File: src/rtl/ripple_count_sampler.sv
// ripple_count_sampler: resynchronises a rippling counter bus,
// filters it for stability and hands settled values to a consumer.
module ripple_count_sampler #(
    parameter int WIDTH         = 6,
    parameter int STABLE_CYCLES = 3
) (
    input  logic             clk,
    input  logic             clr,
    input  logic [WIDTH-1:0] count_in,
    input  logic [WIDTH-1:0] thresh,
    output logic [WIDTH-1:0] out_count,
    output logic             out_valid,
    input  logic             out_ready,
    output logic             match,
    output logic             wrap,
    output logic             overrun,
    input  logic             ovr_clr
);

    typedef enum logic {
        EMPTY,
        FULL
    } state_t;

    localparam logic [3:0] STABLE = 4'(STABLE_CYCLES);

    logic [WIDTH-1:0] s1;
    logic [WIDTH-1:0] s2;
    logic [WIDTH-1:0] acc_q;
    logic [3:0]       run;
    logic [3:0]       run_n;
    logic             same;
    logic             accept;
    logic             load;
    logic             drop;
    state_t           state;
    state_t           state_n;

    // s1 is the value s2 takes at this edge, so compare it to s2
    always_comb begin
        same   = (s1 == s2);
        run_n  = 4'd0;
        if (same) begin
            run_n = (run == STABLE) ? STABLE : run + 4'd1;
        end
        accept = (run_n == STABLE) && (s1 != acc_q);
    end

    // one-entry buffer: load, hand off, or drop when the consumer stalls
    always_comb begin
        state_n = state;
        load    = 1'b0;
        drop    = 1'b0;
        unique case (state)
            EMPTY: begin
                if (accept) begin
                    load    = 1'b1;
                    state_n = FULL;
                end
            end
            FULL: begin
                if (out_ready) begin
                    if (accept) begin
                        load = 1'b1;
                    end else begin
                        state_n = EMPTY;
                    end
                end else if (accept) begin
                    drop = 1'b1;
                end
            end
            default: state_n = EMPTY;
        endcase
    end

    assign out_valid = (state == FULL);

    // buffer state register
    always_ff @(posedge clk or negedge clr) begin
        if (!clr) begin
            state <= EMPTY;
        end else begin
            state <= state_n;
        end
    end

    // two-flop synchroniser and stability run counter
    always_ff @(posedge clk or negedge clr) begin
        if (!clr) begin
            s1  <= '0;
            s2  <= '0;
            run <= 4'd0;
        end else begin
            s1  <= count_in;
            s2  <= s1;
            run <= run_n;
        end
    end

    // accepted value, event pulses and delivered value
    always_ff @(posedge clk or negedge clr) begin
        if (!clr) begin
            acc_q     <= '0;
            match     <= 1'b0;
            wrap      <= 1'b0;
            out_count <= '0;
        end else begin
            match <= accept && (s1 == thresh);
            wrap  <= accept && (s1 < acc_q);
            if (accept) begin
                acc_q <= s1;
            end
            if (load) begin
                out_count <= s1;
            end
        end
    end

    // sticky overrun; a fresh drop beats a clear in the same cycle
    always_ff @(posedge clk or negedge clr) begin
        if (!clr) begin
            overrun <= 1'b0;
        end else if (drop) begin
            overrun <= 1'b1;
        end else if (ovr_clr) begin
            overrun <= 1'b0;
        end
    end

endmodule

File: config.mk
export PLATFORM = ihp-sg13g2
export DESIGN_NAME = ripple_count_sampler
export DESIGN_NICKNAME = d
export VERILOG_FILES = /design/src/rtl/ripple_count_sampler.sv
export SDC_FILE = /design/constraint.sdc
export NUM_CORES = 1
export LEC_CHECK = 0
export BUFFER_PORTS_ARGS = -buffer_cell sg13g2_buf_1
export CAP_MARGIN = 30
export CELL_PAD_IN_SITES_DETAIL_PLACEMENT = 1
export CELL_PAD_IN_SITES_GLOBAL_PLACEMENT = 1
export CORE_UTILIZATION = 45
export DETAILED_ROUTE_END_ITERATION = 8
export GPL_TIMING_DRIVEN = 0
export PLACE_DENSITY = 0.77
export RECOVER_POWER = 50
export SYNTH_ARGS = -nofsm -noshare
export SYNTH_HDL_FRONTEND = slang
export SYNTH_SLANG_ARGS = --single-unit
File: constraint.sdc
create_clock -name clk -period 1.4 [get_ports clk]
set_input_delay 0.28 -clock clk [delete_from_list [all_inputs] [get_ports clk]]
set_output_delay 0.28 -clock clk [all_outputs]
set_load 0.01 [all_outputs]
==> summary.txt, run 1 <==
Floorplanning
  • Row count: 19
  • Starting Density: 0.4675
  • Die area: 11940 um2
  • Die height: 109.3 um
  • TAP cells: 0
  • Core area: 5309 um2
  • I/O pin cnt: 26
  • Die span in x: 109.3 um

Detailed routing
  • Drt pass-1 iters: 4
  • Drt drc: 0
  • Routed WL: 3.961 mm
  • WL per Instance: 25.89 um
  • Vias per cell: 5.954
  • DR vias: 911
  • DRT antenna net count: 0
  • Initial drt markers: 44

Timing
  • Final Setup Violations: 0
  • Tmin final: 1283 ps
  • RSZ-0062 raised after global routing: false
  • FMAX: 779.1 MHz
  • Transition time of the tightest slew-check pin: 232.5 ps
  • Fin Clk Skew: 2.704 ps
  • Setup TNS: 0 ps
  • Relative slew slack: 0.9073
  • Fin worst setup slack: 116.5 ps
  • Tcrit/Tclk final: 0.9168
  • Max-fanout violation count: 0
  • Final Max Slew Viols: 0
  • Final hold viol count: 0

Synth
  • Synth warn: 1
  • Syn Inst Count: 111
  • Synthesized area: 2482 um2
  • Area leader, netlist: dfrbpq_1
  • Synth Area per Inst: 22.36 um2
  • Xor/xnor cell area share of the yosys netlist: 0.08772
  • Register area share after synthesis: 0.6316
  • Netlist cell types: 23
  • Post-synthesis compound-gate area fraction: 0.03652
  • Ys flop type: dfrbpq_1
  • Main combinational cell family by area after synthesis: simple AND/OR/NAND/NOR gates
  • Mux cell area share after synthesis: 0.08260
  • Net count after synthesis: 127
  • Share of the synthesized area in the top cell type: 0.6316
  • Ranking of synthesized cells by area: dfrbpq_1, mux2_1, xnor2_1
  • Cell with the most instances after synthesis: dfrbpq_1
  • Commonest cells in the netlist: dfrbpq_1, xnor2_1, mux2_1, nand2_1
  • Yosys reg bits: 32
  • Simple-Gate Fraction of Synth Area: 0.1389

Worst hold path
  • Worst Hold Class: in2reg
  • Worst Hold Path Cells: 1

Global route
  • First-pass GRT wire length: 6.616 mm
  • Gr usage total: 0.05251
  • Maximum number of pins on one net before global-route repair: 9
  • Initial antenna violation count: 0
  • Vias in the first global route: 1054
  • GRT Residual Overflow: 0

Run
  • Max Cap Viol: 0

Clocking
  • Clock sink count: 32
  • Clock Latency Late Sink: 220 ps
  • H-tree Lvls: 3
  • Post_cts resized: 0
  • Root buffer cell: buf_4
  • CTS Buf Count: 9
  • CTS tree: built
  • Longest Clk Path Bufs: 2
  • Clock transition at the registers of the reported paths: 40 ps

Power and ir drop
  • Lkg Pwr: 0.1519 uW
  • Pwr per Cell Area: 609.4 nW/um2
  • Maximum vdd drop: 4.392 mV
  • Overall power: 1739 uW

Critical path
  • Critical Path RT: 1500 ps
  • Max Fanout on Critical Path: 7
  • WP data arrival: 1380 ps
  • Critical path endpoint category: flip-flop
  • R2r worst-path depth: 6
  • R2R Setup Slk: 120 ps
  • CP startpoint kind: flip-flop
  • Critical path type: reg2reg

Final layout
  • Fill cells: 346
  • Layout area overhead: 14.99%
  • FF/Latch Area: 1568 um2
  • Design area: 2854 um2
  • Area of the multi-input gates: 858.2 um2
  • Fraction of layout cells with a size suffix above 1: 0.1111
  • Nets: 171
  • N_diodes: 0

Place
  • Pre-CTS setup slack: 32.31 ps
  • Detail Placement HPWL: 3.050 mm
  • PortBufs: 25
  • Area of placed instances: 2700 um2
  • GP Congestion: 0.4769

Outcome
  • Outcome: complete, no violations
==> layout make-up <==
class,count,share of cell area
flip-flops and latches,32,0.5493
plain buffers,1,0.008264
repair buffers,33,0.08455
multi-input cells,72,0.3007
clock buffers,9,0.04577
inverters,6,0.01144
==> registers in the layout (all words and copies together) (netlist names) <==
register / count
s1: 6
overrun: 1
out_count: 6
acc_q: 6
wrap: 1
run: 4
s2: 6
match: 1
out_valid: 1
==> where the power goes <==
group | switching [uW] | internal, uW
clock | 192 | 234
sequential | 13.4 | 1240
combinational | 32.7 | 26.4
total | 238 | 1500
==> metrics by stage <==
stage / hold WS, ps / std cells / utilization
after floorplan: 256.7 / 111 / -
after global placement: 278.9 / 136 / 0.5017
after detailed placement: 280.7 / 141 / 0.5085
after CTS: 132.6 / 150 / 0.5332
after global routing: 122.2 / 153 / 0.5376
final: 142.5 / 153 / 0.5376
==> layout by cell type, fill, tap and decap left out, types with 3 or more instances in the layout <==
cell	Yosys	layout
dfrbpq_1	32	32
buf_1	0	32
xnor2_1	10	10
buf_4	0	9
nand2_1	8	8
mux2_1	8	8
inv_1	6	6
nor2_1	6	6
nor3_1	5	5
xor2_1	5	5
nor2b_1	5	5
o21ai_1	4	4
nand4_1	4	4
nand2b_1	3	3
mux2_2	3	3
==> final timing paths <==
path,startpoint,end
worst max register to register,s1[4],out_count[1]
worst min-delay path,count_in[0],s1[0]
max in group asynchronous,clr,acc_q[5]
worst min register to register,overrun,overrun
min in group asynchronous,clr,run[3]
worst max-delay path,s1[4],out_count[1]
==> what timing repair did <==
action | CTS | global route
setup buffers | 0 | 3
hold buffers | 0 | 0
endpoints found under the setup margin | 0 | 5
==> worst max-delay path, stage by stage (launching register included) <==
cell and delay [ps]:
dfrbpq_1 240, xor2_1 130, nor3_1 170, nand4_1 230, nand4_1 130, buf_8 110
mux2_1 160
==> per-layer routing <==
metal | GRT usage | routed length, um | part of all wire | up-vias
Metal4 | 0 | 39 | 0.0098 | 0
Metal3 | 0.07398 | 1561 | 0.39 | 6
Metal1 | - | - | - | 491
Metal2 | 0.1461 | 2359 | 0.60 | 414
Metal5 | 0 | 0 | 0 | -
==> kinds of logic (layout without fill, tap and decap cells) <==
group / after synthesis / in the layout
muxes: 11 / 11
DFF: 32 / 32
AOI/OAI and AO/OA: 9 / 9
buffers and inverters: 7 / 49
and+or+nand+nor: 37 / 37
xor gates and xnor gates: 15 / 15
(Power assumes the default switching activity.)
==> inputs of run 2 (changes only) <==
--- a/config.mk
+++ b/config.mk
@@ -12,7 +12,7 @@
 export CORE_UTILIZATION = 45
 export DETAILED_ROUTE_END_ITERATION = 8
 export GPL_TIMING_DRIVEN = 0
-export PLACE_DENSITY = 0.77
+export PLACE_DENSITY = 0.87
 export RECOVER_POWER = 50
 export SYNTH_ARGS = -nofsm -noshare
 export SYNTH_HDL_FRONTEND = slang
==> summary.txt, run 2 (synthesized netlist as in run 1, its figures left out) <==
Floorplanning
  • TAP cells: 0
  • Core area: 5309 um2
  • Die area: 11940 um2
  • Die height: 109.3 um
  • Starting Density: 0.4675
  • Row count: 19
  • Die span in x: 109.3 um
  • I/O pin cnt: 26

Outcome
  • Outcome: complete, no violations

Global route
  • Grt Metal4 use: 0
  • Vias in the first global route: 1061
  • GRT Residual Overflow: 0
  • Most Crowded Layer GR: Metal2
  • GRT Metal2 Usage: 0.1485
  • Initial antenna violation count: 0
  • Maximum number of pins on one net before global-route repair: 9
  • First-pass GRT wire length: 6.890 mm
  • Metal3 usage: 0.08170
  • Gr usage total: 0.05526

Detailed routing
  • Routed WL: 4.192 mm
  • WL per Instance: 27.40 um
  • Vias per cell: 6.092
  • DR vias: 932
  • DRT antenna net count: 0
  • Initial drt markers: 32
  • Drt drc: 0
  • Drt pass-1 iters: 4

Final layout
  • Util after Layout: 0.5403
  • Layout area overhead: 15.57%
  • Fraction of layout cells with a size suffix above 1: 0.1111
  • Commonest cells after routing, fill and taps aside: dfrbpq_1, buf_1, xnor2_1
  • Nets: 171
  • N_diodes: 0
  • Fill cells: 344

Critical path
  • CP startpoint kind: flip-flop
  • R2r worst-path depth: 5
  • Reg-to-Reg Start: s1[4]
  • Critical path type: reg2reg
  • Max Fanout on Critical Path: 7
  • Critical Path RT: 1500 ps
  • CP startpoint: s1[4]
  • Critical path endpoint category: flip-flop
  • WP data arrival: 1350 ps

Worst hold path
  • HP Start: count_in[5]
  • Worst Hold Path Cells: 1
  • Worst Hold Class: in2reg

Timing
  • Tcrit/Tclk final: 0.8917
  • Final Max Slew Viols: 0
  • RSZ-0062 raised after global routing: false
  • Max-fanout violation count: 0
  • Fin Clk Skew: 5.004 ps
  • Setup TNS: 0 ps
  • Transition time of the tightest slew-check pin: 230.1 ps
  • Final hold viol count: 0
  • Final Setup Violations: 0
  • FMAX: 801.0 MHz
  • Relative slew slack: 0.9082
  • Tmin final: 1248 ps

Run
  • Max Cap Viol: 0

Power and ir drop
  • Lkg Pwr: 0.1501 uW
  • Pwr per Cell Area: 611.1 nW/um2
  • Maximum vdd drop: 5.085 mV
  • Overall power: 1753 uW

Clocking
  • Longest Clk Path Bufs: 2
  • Hold_buf cts: 0
  • Clock Latency Late Sink: 220 ps
  • CTS tree: built
  • H-tree Lvls: 3
  • Root buffer cell: buf_4
  • Clock sink count: 32
  • CTS Buf Count: 9
  • Post_cts resized: 0
  • Clock transition at the registers of the reported paths: 40 ps
  • Postcts setup bufs: 0

Place
  • PortBufs: 25
  • GP Congestion: 0.5084
  • Detail Placement HPWL: 3.126 mm
-- run 2: changes by cell type in the layout (fill, tap and decap cells not counted) --
cell	previous run	this run
buf_2	1	0
buf_8	1	2
-- run 2: worst max-delay path: stages, from the launching register on --
cell and delay [ps]:
dfrbpq_1 260, xnor2_1 150, nand4_1 230, nor3_1 150, nand2_1 170, mux2_1 170
-- run 2: metal layers --
layer,vias to the layer above,routed length [um]
Metal2,433,2344
Metal3,10,1820
Metal5,-,0
Metal1,489,-
Metal4,0,28
-- run 2: area by class of cell --
cell class / count / area [um2] / share of cell area
inverter: 6 / 32.66 / 0.01139
buffer: 1 / 23.59 / 0.008223
clock buffer: 9 / 130.6 / 0.04554
timing repair buffer: 33 / 255.8 / 0.08918
sequential: 32 / 1568 / 0.5465
multi-input combinational: 72 / 858.2 / 0.2992
-- run 2: metrics by stage --
| step | hold slack [ps] | area (um2) | setup slack (ps) | std cells |
|---|---|---|---|---|
| CTS | 126.1 | 2830 | 46.00 | 150 |
| global placement | 276.7 | 2664 | 92.12 | 136 |
| global route | 110.3 | 2869 | 45.57 | 153 |
| floorplan | 256.7 | 2482 | 288.3 | 111 |
| finish | 137.3 | 2869 | 151.6 | 153 |
| detailed placement | 283.0 | 2700 | 77.87 | 141 |
-- run 2: final timing paths --
kind,to,slack (ps)
worst max-delay path,acc_q[0],150
worst max register to register,acc_q[0],150
worst min register to register,s2[3],290
max in group asynchronous,s1[4],660
worst min-delay path,s1[5],140
min in group asynchronous,match,430
-- run 2: where the power goes --
group	switching (uW)	internal, uW
Sequential	13.4	1240
Combinational	33.9	26.6
Clock	204	234
==> inputs of run 3 (changes only) <==
--- a/config.mk
+++ b/config.mk
@@ -5,11 +5,12 @@
 export SDC_FILE = /design/constraint.sdc
 export NUM_CORES = 1
 export LEC_CHECK = 0
+export ABC_AREA = 1
 export BUFFER_PORTS_ARGS = -buffer_cell sg13g2_buf_1
 export CAP_MARGIN = 30
 export CELL_PAD_IN_SITES_DETAIL_PLACEMENT = 1
 export CELL_PAD_IN_SITES_GLOBAL_PLACEMENT = 1
-export CORE_UTILIZATION = 45
+export CORE_UTILIZATION = 44
 export DETAILED_ROUTE_END_ITERATION = 8
 export GPL_TIMING_DRIVEN = 0
 export PLACE_DENSITY = 0.87
==> summary.txt, run 3 <==
Outcome
  • Outcome: complete, no violations

Critical path
  • CP startpoint: s1[3]
  • R2r worst-path depth: 10
  • R2R Setup Slk: 110 ps
  • Critical Path RT: 1490 ps
  • WP data arrival: 1370 ps
  • Max Fanout on Critical Path: 8
  • Crit Reg-Reg Endpoint: acc_q[4]
  • Reg-to-Reg Start: s1[3]
  • CP startpoint kind: flip-flop
  • Critical path endpoint category: flip-flop
  • Critical path type: reg2reg

Timing
  • Max-fanout violation count: 0
  • Fin worst setup slack: 114.2 ps
  • Final Max Slew Viols: 0
  • Final Setup Violations: 0
  • Tmin final: 1286 ps
  • Tcrit/Tclk final: 0.9184
  • Fin Hold WS: 139.0 ps
  • Transition time of the tightest slew-check pin: 250.0 ps
  • Fin Clk Skew: 5.396 ps
  • Relative slew slack: 0.9003
  • FMAX: 777.8 MHz
  • Final hold viol count: 0

Floorplanning
  • Die area: 12630 um2
  • Core area: 5806 um2
  • TAP cells: 0
  • Row count: 20
  • Die span in x: 112.4 um
  • I/O pin cnt: 26
  • Die height: 112.4 um
  • Starting Density: 0.4538

Global route
  • GRT Residual Overflow: 0
  • Gr usage total: 0.05806
  • First-pass GRT wire length: 7.804 mm
  • Initial antenna violation count: 0
  • Vias in the first global route: 1210
  • Maximum number of pins on one net before global-route repair: 9

Place
  • Pre-CTS setup slack: -10.51 ps
  • PortBufs: 25
  • GP Congestion: 0.4842
  • Placed insts: 184
  • Detail Placement HPWL: 3.729 mm

Final layout
  • Util after Layout: 0.5203
  • FF/Latch Area: 1575 um2
  • N_diodes: 0
  • Fill cells: 411
  • Non-Filler Instances: 195
  • Commonest cells after routing, fill and taps aside: nand2_1, buf_1, dfrbpq_1
  • Fraction of layout cells with a size suffix above 1: 0.1487
  • Most common cell after layout, fill and taps aside: nand2_1
  • Area of the multi-input gates: 988.8 um2
  • Layout area overhead: 14.67%
  • Nets: 213

Synth
  • Simple-Gate Fraction of Synth Area: 0.2590
  • Mux cell area share after synthesis: 0
  • Main combinational cell family by area after synthesis: simple AND/OR/NAND/NOR gates
  • Xor/xnor cell area share of the yosys netlist: 0.07163
  • Synth warn: 1
  • Net count after synthesis: 168
  • Register area share after synthesis: 0.5950
  • Ranking of synthesized cells by area: dfrbpq_1, nand2_1, xnor2_1
  • Yosys reg bits: 32
  • Post-synthesis compound-gate area fraction: 0.04477
  • Ys flop type: dfrbpq_1
  • Syn Inst Count: 152
  • Area leader, netlist: dfrbpq_1
  • Netlist cell types: 19
  • Synth Area per Inst: 17.33 um2
  • Synthesized area: 2635 um2
  • Cell with the most instances after synthesis: nand2_1
  • Share of the synthesized area in the top cell type: 0.5950
  • Commonest cells in the netlist: nand2_1, dfrbpq_1, inv_1

Detailed routing
  • Drt pass-1 iters: 4
  • WL per Instance: 24.48 um
  • Routed WL: 4.773 mm
  • WL Metal3: 1.828 mm
  • DR vias: 1109
  • DRT antenna net count: 0
  • DR WL Metal4: 151 um
  • Vias per cell: 5.687
  • Initial drt markers: 57
  • Wl on Metal2: 2.793 mm
  • Drt drc: 0

Clocking
  • Clock transition at the registers of the reported paths: 40 ps
  • Root buffer cell: buf_4
  • Clock Latency Late Sink: 220 ps
  • Hold_buf cts: 0
  • Longest Clk Path Bufs: 2
  • H-tree Lvls: 3
  • CTS Buf Count: 9
  • Clock sink count: 32
  • CTS tree: built

Power and ir drop
  • Switching power total: 261.1 uW
  • Combinational power share: 0.041
  • Clock share of power: 0.247
  • P_int: 1515 uW
  • Lkg Pwr: 0.1661 uW
  • Sw Ratio: 0.1470
  • Maximum vdd drop: 6.072 mV
  • Overall power: 1776 uW
  • Flop pwr share: 0.712
  • Pwr per Cell Area: 588.0 nW/um2

Worst hold path
  • Worst Hold Class: in2reg
  • Hold Crit Endpoint: s1[4]
  • HP Start: count_in[4]
  • Worst Hold Path Cells: 1

Run
  • Max Cap Viol: 0
## run 3: cell count changes in the layout (fill, tap and decap cells not counted), sizes merged, moves of 2 or more
cell    before  now
nand2b       3    1
mux2        11    0
nand3        1   11
nor2         6   18
nor3         6    1
o21ai        4   10
a22oi        2    0
nand4        4    1
inv          6   14
nand2        9   40
## run 3: power groups by stage
stage	logic (uW)	clock network [uW]	registers (uW)
floorplan	38.1	0	1270
global placement	64.0	0	1270
detailed placement	72.8	0	1280
CTS	73.2	450	1260
global route	81.0	493	1270
finish	72.4	439	1270
## run 3: layer usage
layer   vias up  GRT usage  share of wire
Metal1      595          -              -
Metal2      486     0.1669           0.59
Metal3       28    0.07628           0.38
Metal4        0   0.001156          0.032
Metal5        -          0              0
## run 3: final cells by class
type / instances / share of cell area
Sequential cell: 32 / 0.5213
Timing Repair Buffer: 34 / 0.08228
Multi-Input combinational cell: 106 / 0.3273
Clock buffer: 9 / 0.04324
Inverter: 14 / 0.02583
## run 3: logic make-up after synthesis
group / count (synthesis)
flip-flops: 32
AO/OA/AOI/OAI: 13
buffers and inverters: 14
XOR/XNOR: 13
AND/OR/NAND/NOR: 80
## run 3: worst max-delay path by stage
stage | slack (ps) | end | cells after the start
finish | 110 | acc_q[4] | 10
CTS | 10 | acc_q[4] | 10
detailed placement | -10 | acc_q[4] | 10
global route | -7 | acc_q[4] | 10
global placement | 160 | run[2] | 1
floorplan | 360 | out_count[0] | 8
## run 3: critical path: stages (launching register included)
cell and delay (ps):
dfrbpq_2 240, xnor2_1 120, nand2_1 100, nor2_2 100, nand3_1 160, nand2_2 70, inv_1 60, nand2_2 40
buf_2 130, nand2_1 90, o21ai_1 50
## run 3: metrics by stage
stage	instance area, um2	setup TNS [ps]
CTS	2999	0
floorplan	2635	0
global placement	2816	0
global route	3021	-7.236
detailed placement	2867	-10.51
finish	3021	0
## run 3: what timing repair did
action / in CTS / in global routing
setup buffers: 0 / 2
gates resized for setup: 1 / 4
setup endpoints to repair: 2 / 10
pin swaps: 0 / 1
